<file path="src/rtl/price_bin2bcd_seq_if.sv">
// Start/done handshake and result bus between a price source and the BCD converter.
interface price_bin2bcd_seq_if #(
  parameter int BIN_W  = 8,
  parameter int DIGITS = 3
);
  logic                  i_start;
  logic [BIN_W-1:0]      i_price_bin;
  logic                  o_busy;
  logic                  o_done;
  logic [4*DIGITS-1:0]   o_price_bcd;
  logic [DIGITS-1:0]     o_lz_mask;

  modport master (
    output i_start, i_price_bin,
    input  o_busy, o_done, o_price_bcd, o_lz_mask
  );

  modport slave (
    input  i_start, i_price_bin,
    output o_busy, o_done, o_price_bcd, o_lz_mask
  );
endinterface

</file>
<file path="src/rtl/price_bin2bcd_seq.sv">
// Iterative double-dabble price converter with leading-zero mask; result BIN_W+1 edges after start.
// No queueing: start is only taken while idle, requests during a conversion are dropped.
module price_bin2bcd_seq #(
  parameter int BIN_W  = 8,
  parameter int DIGITS = 3
) (
  input  logic                 i_clk,
  input  logic                 i_rst,
  price_bin2bcd_seq_if.slave   bcd_if
);

  localparam int CNT_W = $clog2(BIN_W + 1);
  localparam longint unsigned MAX_IN    = (64'd1 << BIN_W) - 64'd1;
  localparam longint unsigned DEC_RANGE = 64'd10 ** DIGITS;

  if (BIN_W < 2) begin : g_bin_w_err
    $error("price_bin2bcd_seq: BIN_W must be at least 2");
  end
  if (DEC_RANGE <= MAX_IN) begin : g_digits_err
    $error("price_bin2bcd_seq: DIGITS too small to hold 2**BIN_W-1");
  end

  typedef enum logic [1:0] {IDLE, SHIFT, FINISH} state_t;

  state_t               r_state;
  state_t               w_state_nxt;
  logic [BIN_W-1:0]     r_sh;
  logic [4*DIGITS-1:0]  r_acc;
  logic [CNT_W-1:0]     r_cnt;
  logic                 r_done;
  logic [4*DIGITS-1:0]  r_price_bcd;
  logic [DIGITS-1:0]    r_lz_mask;
  logic [4*DIGITS-1:0]  w_acc_adj;
  logic [DIGITS-1:0]    w_lz;
  logic                 w_hi_zero;

  always_ff @(posedge i_clk or posedge i_rst) begin
    if (i_rst) begin
      r_state <= IDLE;
    end else begin
      r_state <= w_state_nxt;
    end
  end

  always_comb begin
    w_state_nxt = r_state;
    case (r_state)
      IDLE:    if (bcd_if.i_start) w_state_nxt = SHIFT;
      SHIFT:   if (r_cnt == CNT_W'(1)) w_state_nxt = FINISH;
      FINISH:  w_state_nxt = IDLE;
      default: w_state_nxt = IDLE;
    endcase
  end

  // Digits >= 5 get +3 before the shift so they carry correctly into the next BCD digit.
  always_comb begin
    w_acc_adj = r_acc;
    for (int d = 0; d < DIGITS; d++) begin
      if (r_acc[4*d +: 4] >= 4'd5) begin
        w_acc_adj[4*d +: 4] = r_acc[4*d +: 4] + 4'd3;
      end
    end
  end

  // Digit 0 is never blanked so a zero price still shows a single '0'.
  always_comb begin
    w_lz      = '0;
    w_hi_zero = 1'b1;
    for (int i = DIGITS - 1; i >= 1; i--) begin
      w_hi_zero = w_hi_zero & (r_acc[4*i +: 4] == 4'd0);
      w_lz[i]   = w_hi_zero;
    end
  end

  always_ff @(posedge i_clk or posedge i_rst) begin
    if (i_rst) begin
      r_sh        <= '0;
      r_acc       <= '0;
      r_cnt       <= '0;
      r_done      <= 1'b0;
      r_price_bcd <= '0;
      r_lz_mask   <= '0;
    end else begin
      r_done <= 1'b0;
      case (r_state)
        IDLE: begin
          if (bcd_if.i_start) begin
            r_sh  <= bcd_if.i_price_bin;
            r_acc <= '0;
            r_cnt <= CNT_W'(BIN_W);
          end
        end
        SHIFT: begin
          r_acc <= {w_acc_adj[4*DIGITS-2:0], r_sh[BIN_W-1]};
          r_sh  <= {r_sh[BIN_W-2:0], 1'b0};
          r_cnt <= r_cnt - CNT_W'(1);
        end
        FINISH: begin
          r_price_bcd <= r_acc;
          r_lz_mask   <= w_lz;
          r_done      <= 1'b1;
        end
        default: ;
      endcase
    end
  end

  assign bcd_if.o_busy      = (r_state != IDLE);
  assign bcd_if.o_done      = r_done;
  assign bcd_if.o_price_bcd = r_price_bcd;
  assign bcd_if.o_lz_mask   = r_lz_mask;

endmodule

</file>
<file path="src/flat_wrapper.sv">
// flat-port wrapper written by rule: the top's interface ports become plain ports
module price_bin2bcd_seq_flat 
#(
  parameter int BIN_W  = 8,
  parameter int DIGITS = 3
)
  (i_clk, i_rst, bcd_if_i_start, bcd_if_i_price_bin, bcd_if_o_busy, bcd_if_o_done, bcd_if_o_price_bcd, bcd_if_o_lz_mask);
  price_bin2bcd_seq_if #(.BIN_W(BIN_W), .DIGITS(DIGITS)) bcd_if_i ();
  input  logic i_clk;
  input  logic i_rst;
  input wire logic [$bits(bcd_if_i.i_start)-1:0] bcd_if_i_start;
  input wire logic [$bits(bcd_if_i.i_price_bin)-1:0] bcd_if_i_price_bin;
  output wire logic [$bits(bcd_if_i.o_busy)-1:0] bcd_if_o_busy;
  output wire logic [$bits(bcd_if_i.o_done)-1:0] bcd_if_o_done;
  output wire logic [$bits(bcd_if_i.o_price_bcd)-1:0] bcd_if_o_price_bcd;
  output wire logic [$bits(bcd_if_i.o_lz_mask)-1:0] bcd_if_o_lz_mask;
  assign bcd_if_i.i_start = bcd_if_i_start;
  assign bcd_if_i.i_price_bin = bcd_if_i_price_bin;
  assign bcd_if_o_busy = bcd_if_i.o_busy;
  assign bcd_if_o_done = bcd_if_i.o_done;
  assign bcd_if_o_price_bcd = bcd_if_i.o_price_bcd;
  assign bcd_if_o_lz_mask = bcd_if_i.o_lz_mask;
  price_bin2bcd_seq #(.BIN_W(BIN_W), .DIGITS(DIGITS)) u_core (.i_clk(i_clk), .i_rst(i_rst), .bcd_if(bcd_if_i));
endmodule
</file>
<file path="config.mk">
export PLATFORM = ihp-sg13g2
export DESIGN_NAME = price_bin2bcd_seq_flat
export DESIGN_NICKNAME = d
export VERILOG_FILES = /design/src/rtl/price_bin2bcd_seq_if.sv /design/src/rtl/price_bin2bcd_seq.sv /design/src/flat_wrapper.sv
export SDC_FILE = /design/constraint.sdc
export NUM_CORES = 1
export LEC_CHECK = 0
export BUFFER_PORTS_ARGS = -buffer_cell sg13g2_buf_2
export CORE_UTILIZATION = 50
export DETAILED_ROUTE_END_ITERATION = 16
export HOLD_SLACK_MARGIN = 0.08
export PLACE_DENSITY = 0.73
export SETUP_SLACK_MARGIN = 0.3
export SLEW_MARGIN = 40
export SYNTH_ARGS = -nofsm -noshare
export SYNTH_HDL_FRONTEND = slang
export SYNTH_SLANG_ARGS = --single-unit
</file>
<file path="constraint.sdc">
create_clock -name i_clk -period 2.2 [get_ports i_clk]
set_input_delay 0.11 -clock i_clk [delete_from_list [all_inputs] [get_ports i_clk]]
set_output_delay 0.11 -clock i_clk [all_outputs]
set_load 0.05 [all_outputs]
</file>
==> results of run 1 <==
## sequential cells by signal, summed over array words and instances, names as in the netlist
register / cells
u_core.r_sh: 8
u_core.r_acc: 12
u_core.bcd_if.o_lz_mask: 2
u_core.r_cnt: 4
u_core.bcd_if.o_price_bcd: 12
u_core.bcd_if.o_done: 1
u_core.r_state: 2
## per-layer routing
metal	routed length, µm	share of wire, %
Metal2	2908	54
Metal3	2360	44
Metal4	102	1.9
Metal5	0	0
## cells in the final DEF (no fill, tap or decap), drive strengths merged
| cell | n |
|---|---|
| and2 | 2 |
| nand2b | 3 |
| buf | 47 |
| nor2 | 10 |
| nor2b | 3 |
| xnor2 | 1 |
| nand4 | 1 |
| xor2 | 1 |
| a21o | 2 |
| a21oi | 6 |
| mux2 | 24 |
| o21ai | 21 |
| nand2 | 17 |
| or2 | 3 |
| nor3 | 6 |
| a22oi | 7 |
| tielo | 1 |
| nor4 | 2 |
| dlygate4sd3 | 2 |
| dfrbpq | 41 |
| nand3 | 3 |
| inv | 16 |
## power breakdown
group	total, mW	switching, mW	internal [mW]
clock	0.330	0.170	0.160
combinational	0.763	0.433	0.329
sequential	1.57	0.165	1.40
## Yosys cell counts
cell      instances  area (µm²)
tielo             1       7.258
and2_1            2       18.14
buf_4             1       14.52
a22oi_1           7       75.94
buf_8             5       117.9
nand2b_1          2       18.14
nand4_1           1       10.89
nor4_1            2       21.77
xor2_1            1       14.52
nor3_1            6       54.43
nand2b_2          1       14.52
o21ai_1          21       190.5
nand3_1           3       27.22
buf_16            1       45.36
inv_2             1       7.258
buf_1             1       7.258
a21oi_1           6       54.43
mux2_1           24       435.5
nand2_1          17       123.4
inv_1             8       43.55
nor2_1           10       72.58
nor2b_1           3       27.22
or2_1             3       27.22
a21o_1            2       25.40
dfrbpq_1         41        2009
xnor2_1           1       14.52
## layout make-up
type | instances | area, µm²
tie cells | 1 | 7.258
clock inverters | 7 | 38.10
multi-input cells | 112 | 1227
inverters | 9 | 50.80
repair buffers | 40 | 355.6
flip-flops and latches | 41 | 2009
fillers | 346 | 2774
clock buffers | 9 | 130.6
## metrics by stage
stage / instances / hold slack (ns)
6_report: 219 / 0.1172
5_1_grt: 219 / 0.1067
4_1_cts: 219 / 0.1125
3_5_place_dp: 201 / 0.2831
3_3_place_gp: 201 / 0.2742
2_1_floorplan: 171 / 0.2151
## worst reg2reg max path, stage by stage (launching register included)
cell and delay, ns:
dfrbpq_1 0.22, o21ai_1 0.23, buf_1 0.21, buf_1 0.20, nand2_1 0.09, o21ai_1 0.05
## logic make-up (layout without fill, tap and decap cells)
kind of cell / count (synthesis) / after routing / synth area share (%)
and+or+nand+nor: 50 / 50 / 11.95
xor gates and xnor gates: 2 / 2 / 0.8347
buffers and inverters: 17 / 65 / 6.782
muxes: 24 / 24 / 12.52
DFF: 41 / 41 / 57.75
AOI/OAI and AO/OA: 36 / 36 / 9.957
other: 1 / 1 / 0.2087
## how the worst min path moves through the flow
stage,from,endpoint,slack (ns),cells past startpoint
after floorplan,bcd_if_i_price_bin[0],u_core.r_sh[0]$_DFFE_PP0P_,0.22,2
after global placement,u_core.bcd_if.o_price_bcd[2]$_DFFE_PP0P_,u_core.bcd_if.o_price_bcd[2]$_DFFE_PP0P_,0.27,2
after detailed placement,u_core.bcd_if.o_price_bcd[2]$_DFFE_PP0P_,u_core.bcd_if.o_price_bcd[2]$_DFFE_PP0P_,0.28,2
after CTS,bcd_if_i_price_bin[7],u_core.r_sh[7]$_DFFE_PP0P_,0.11,3
after global routing,bcd_if_i_price_bin[7],u_core.r_sh[7]$_DFFE_PP0P_,0.11,3
final,bcd_if_i_price_bin[7],u_core.r_sh[7]$_DFFE_PP0P_,0.12,3
## repair_timing
| action | 4_1_cts | 5_1_grt |
|---|---|---|
| hold endpoints to repair | 1 | 0 |
| hold buffers | 2 | 0 |
| resized for setup | 0 | 0 |
==> summary.txt, run 1 <==
Synthesis
  • Share of the yosys chip area belonging to registers: between 50% and 60%
  • #FFs+latches synth: between 40 and 50
  • Synth Warn #: 1
  • Avg Inst Size Synth: about 20 µm²
  • Syn Nets: about 180
  • Cell Area, Synth: roughly 3500 µm²
  • Yosys cell types: 26
  • Gate Count Post-Synth: about 170

Timing
  • Final setup vio count: 0
  • Max-fanout violation count: 0
  • Slew @ Worst Pin: between 0.2 and 0.25 ns
  • Final Critical Period: around 1.1 ns
  • Slew headroom: approximately 90%
  • Worst Clk Skew: between 0.004 and 0.005 ns
  • Final worst slack: 1.076 ns
  • Tcrit/Tclk final: 51.09%
  • RSZ-0062 raised after global routing: no
  • Setup TNS: 0 ns
  • Max Slew Vio Count: 0
  • Final hold vios: 0
  • Max Fclk: around 890 MHz

Worst setup path
  • Worst setup EP type: flop
  • R2R Setup Slk: around 1.1 ns
  • CP Launch Point: u_core.r_state[0]$_DFFE_PP0P_
  • R2R Path Start: u_core.r_state[0]$_DFFE_PP0P_
  • Largest stage delay on the critical path: ~0.23 ns
  • Worst r2r dst: u_core.r_acc[6]$_DFFE_PP0P_
  • CP arrival: roughly 1.2 ns
  • Crit-path leading delay family: buffers and inverters
  • Worst path cell trace: o21ai_1 > buf_1 > buf_1 > nand2_1 > o21ai_1
  • Req. time, crit path: approximately 2.3 ns
  • Crit Path Category: flop to flop
  • FF-to-FF path depth: 5
  • Worst path depth: 5
  • Crit-path slowest cell: o21ai_1
  • WP buf/inv: 2
  • CP Max Fanout: 8
  • Setup crit end: u_core.r_acc[6]$_DFFE_PP0P_
  • Crit path launch type: flop

Power and ir drop
  • Final Power: around 2.7 mW
  • Peak VDD IR: 3.844 mV
  • Leakage: between 150 and 200 nW
  • Power per standard cell area: 697.3 nW/µm²

Layout
  • Nets: 225
  • Diode count: 0
  • Share of post-route cells with drive strength above 1: 16.89%
  • Finished Core Util: about 58%
  • Synthesis-to-layout area growth: 9.755%
  • Final Instance Area: around 3800 µm²

CTS
  • CTS tree: done
  • Inserted Clock Buffers: 9
  • Clock transition at path regs: ~0.040 ns
  • Clock buffer depth: 2
  • # Post-CTS Setup Buffers: 0
  • H-tree Lvls: 3
  • Num Clock Sinks: 41
  • CTS root buf: buf_4
  • Later-pin clock latency in the skew report: 0.23 ns

Routing
  • Total Wirelength: 5.371 mm
  • DR WL/cell: between 20 and 25 µm
  • Number of nets with antenna violations after routing: 0
  • DR pass1 iterations: 4
  • Vias post-DR: about 1400
  • Mean number of vias per cell: 6.237
  • Drt initial violations: 94
  • # DRC: 0

Floorplan
  • Die Area: 14020 µm²
  • Die Wd: about 120 µm
  • Core region area: approximately 6600 µm²
  • N_taps: 0
  • Number of core rows: 21
  • I/O Pins: 28
  • Initial Util: 52.77%
  • Chip Height: approximately 120 µm

Placed design
  • Placement Cell Area: 3616 µm²
  • Post-place setup slack: about 1.1 ns
  • Input/output buffers: 26
  • RD Place Congestion: ~0.48
  • DPL Wire Length: between 4 and 5 mm

GRT
  • Antenna violations before repair: 0
  • Global Route Metal4 Usage: 0%
  • Grt ovf: 0
  • Largest net degree at the start of global routing: 9
  • GR Layer Usage Metal2: 14.80%
  • Metal3 Resource Use GR: under 10%
  • GR peak layer: Metal2
  • All-Layer GR Usage: about 5.7%
  • Vias in the first global route: 1376
  • Global-route wire length before repair: just under 9 mm

Hold path
  • Hold Path Class: input pin to flop

Status
  • Status: complete, no violations

Job
  • Max_cap viols: 0
(Power assumes the default switching activity.)
==> inputs of run 2 (changes only) <==
==> constraint.sdc (replaced) <==
create_clock -name i_clk -period 1.1 [get_ports i_clk]
set_input_delay 0.055 -clock i_clk [delete_from_list [all_inputs] [get_ports i_clk]]
set_output_delay 0.055 -clock i_clk [all_outputs]
set_load 0.05 [all_outputs]
==> run 2 against run 1 <==
Effect of this change: utilization grew 9.1 points; fmax grew 25%; global-route usage grew 0.63 points; die area is the same; clock skew grew 0.00095 ns; wire length grew 19%; critical path depth is the same; via count grew 6.6%; clock power grew 100%; setup slack lost 0.87 ns.
==> summary.txt, run 2 (synthesized netlist as in run 1, its figures left out) <==
Timing
  • Min Hold Slack: 0.1088 ns (was 0.1172 ns)
  • Worst Clk Skew: 0.005026 ns (was 0.004076 ns)
  • Max-fanout violation count: 0 (unchanged)
  • Slew headroom: 91.43% (was 90.55%)
  • Final setup vio count: 0 (unchanged)
  • Max Slew Vio Count: 0 (unchanged)
  • Slew @ Worst Pin: 0.2149 ns (was 0.2371 ns)
  • Final hold vios: 0 (unchanged)
  • Setup TNS: 0 ns (unchanged)
  • RSZ-0062 raised after global routing: yes (was no)
  • Tcrit/Tclk final: 81.49% (was 51.09%)
  • Final Critical Period: 0.8964 ns (was 1.124 ns)
  • Max Fclk: 1116 MHz (was 889.7 MHz)

Floorplan
  • Core region area: 6592 µm² (unchanged)
  • Initial Util: 52.77% (unchanged)
  • Chip Height: 118.4 µm (unchanged)
  • I/O Pins: 28 (unchanged)
  • Die Wd: 118.4 µm (unchanged)
  • Number of core rows: 21 (unchanged)
  • Die Area: 14020 µm² (unchanged)
  • N_taps: 0 (unchanged)

Layout
  • Multi-input logic area: 1339 µm² (was 1227 µm²)
  • Synthesis-to-layout area growth: 27.02% (was 9.755%)
  • Fillers: 292 (was 346)
  • Most common cell after layout, fill and taps aside: dfrbpq_1 (unchanged)
  • Register area: 2016 µm² (was 2009 µm²)
  • Commonest non-fill, non-tap cells in the layout: dfrbpq_1, buf_2, mux2_1 (unchanged)
  • Nets: 249 (was 225)
  • Diode count: 0 (unchanged)
  • Final Instance Area: 4418 µm² (was 3818 µm²)
  • Share of post-route cells with drive strength above 1: 35.39% (was 16.89%)

Placed design
  • DPL Wire Length: 4.039 mm (was 4.086 mm)
  • RD Place Congestion: 0.4850 (was 0.4763)
  • Placement Cell Area: 3676 µm² (was 3616 µm²)
  • Input/output buffers: 26 (unchanged)

CTS
  • Later-pin clock latency in the skew report: 0.23 ns (about the same)
  • Clock buffer depth: 2 (unchanged)
  • Inserted Clock Buffers: 9 (unchanged)
  • Clock transition at path regs: 0.05 ns (was 0.04 ns)
  • Num Clock Sinks: 41 (unchanged)
  • CTS root buf: buf_4 (unchanged)
  • H-tree Lvls: 3 (unchanged)
  • CTS tree: done (unchanged)

Power and ir drop
  • Comb power frac: 35.7% (was 28.7%)
  • Switching share of total power: 29.39% (was 28.89%)
  • Int Power: 4.235 mW (was 1.893 mW)
  • Power per standard cell area: 1358 nW/µm² (was 697.3 nW/µm²)
  • Flop pwr share: 53.1% (was 58.9%)
  • Peak VDD IR: 23.67 mV (was 3.844 mV)
  • Clock power frac: 11.2% (was 12.4%)
  • Leakage: 175.0 nW (was 193.1 nW)
  • Psw: 1.763 mW (was 0.7690 mW)

Worst setup path
  • Worst setup EP type: flop (unchanged)
  • Worst r2r dst: u_core.r_sh[5]$_DFFE_PP0P_ (was u_core.r_acc[6]$_DFFE_PP0P_)
  • R2R Setup Slk: 0.20 ns (was 1.08 ns)
  • Crit Path Category: flop to flop (unchanged)
  • Req. time, crit path: 1.21 ns (was 2.29 ns)
  • R2R Path Start: u_core.r_state[1]$_DFFE_PP0P_ (was u_core.r_state[0]$_DFFE_PP0P_)
  • CP Max Fanout: 7 (was 8)
  • Crit path launch type: flop (unchanged)
  • FF-to-FF path depth: 5 (unchanged)
  • CP arrival: 1.01 ns (was 1.22 ns)

Routing
  • Number of nets with antenna violations after routing: 0 (unchanged)
  • Mean number of vias per cell: 5.992 (was 6.237)
  • Vias post-DR: 1456 (was 1366)
  • DR WL/cell: 26.32 µm (was 24.53 µm)
  • DR pass1 iterations: 4 (unchanged)
  • Drt initial violations: 86 (was 94)
  • # DRC: 0 (unchanged)
  • Total Wirelength: 6.396 mm (was 5.371 mm)

GRT
  • Largest net degree at the start of global routing: 9 (unchanged)
  • All-Layer GR Usage: 6.290% (was 5.661%)
  • Grt ovf: 0 (unchanged)
  • Antenna violations before repair: 0 (unchanged)
  • Global-route wire length before repair: 9.604 mm (was 8.762 mm)
  • Vias in the first global route: 1487 (was 1376)

Status
  • Status: complete, no violations (unchanged)

Hold path
  • Hold Path End: u_core.r_sh[3]$_DFFE_PP0P_ (was u_core.r_sh[7]$_DFFE_PP0P_)
  • Worst Hold Path Cells: 3 (unchanged)
  • Hold Path Class: input pin to flop (unchanged)
  • Hold_sp: bcd_if_i_price_bin[3] (was bcd_if_i_price_bin[7])

Job
  • Max_cap viols: 0 (unchanged)
run 2: per-layer routing:
layer	GRT usage, %	vias up	share of wire (%)	routed length, µm
Metal4	0.3049	0	2.7	172
Metal2	17.45	647	60	3831
Metal1	-	768	-	-
Metal3	8.579	41	37	2391
Metal5	0	-	0	0
run 2: per-stage QoR:
stage	instances	utilization [%]	worst slack (ns)	total power [mW]
6_report	243	67.02	0.2036	5.998
5_1_grt	243	67.02	0.1651	6.268
4_1_cts	236	64.19	0.2323	5.821
3_5_place_dp	205	55.77	0.1243	4.728
3_3_place_gp	205	55.77	0.1632	4.629
2_1_floorplan	171	-	0.2755	4.409
run 2: repair_timing:
action / 4_1_cts / 5_1_grt
endpoints found under the hold margin: 2 / 3
pin swaps: 12 / 9
gates resized for setup: 32 / 27
setup buffers: 12 / 6
hold buffers: 3 / 1
setup endpoints to repair: 34 / 40
run 2: worst max path at each step:
stage | start | slack (ns) | cells past startpoint | to
floorplan | u_core.r_state[0]$_DFFE_PP0P_ | 0.28 | 5 | u_core.r_sh[1]$_DFFE_PP0P_
global placement | u_core.r_state[0]$_DFFE_PP0P_ | 0.16 | 4 | u_core.r_acc[1]$_DFFE_PP0P_
detailed placement | u_core.r_state[0]$_DFFE_PP0P_ | 0.12 | 4 | u_core.r_acc[5]$_DFFE_PP0P_
CTS | u_core.r_state[1]$_DFFE_PP0P_ | 0.23 | 6 | u_core.r_acc[3]$_DFFE_PP0P_
global route | u_core.r_state[1]$_DFFE_PP0P_ | 0.17 | 5 | u_core.r_sh[2]$_DFFE_PP0P_
finish | u_core.r_state[1]$_DFFE_PP0P_ | 0.20 | 5 | u_core.r_sh[5]$_DFFE_PP0P_
run 2: power by group through the flow:
stage / Clock [mW] / Sequential, mW / Combinational (mW)
6_report: 0.672 / 3.19 / 2.14
5_1_grt: 0.753 / 3.23 / 2.28
4_1_cts: 0.684 / 3.15 / 1.99
3_5_place_dp: 0 / 3.16 / 1.57
3_3_place_gp: 0 / 3.12 / 1.51
2_1_floorplan: 0 / 3.33 / 1.08
run 2: worst max-delay path: stages (launching register included):
cell and delay (ns):
dfrbpq_2 0.23, nand2b_2 0.12, buf_2 0.08, buf_8 0.08, mux2_1 0.16, mux2_1 0.12
run 2: area by class of cell:
type | count | share of cell area [%]
clock buffer | 9 | 2.957
clock inverter | 7 | 0.8624
inverter | 9 | 1.232
multi-input combinational | 112 | 30.31
sequential | 41 | 45.63
tie | 1 | 0.1643
timing repair buffer | 64 | 18.85
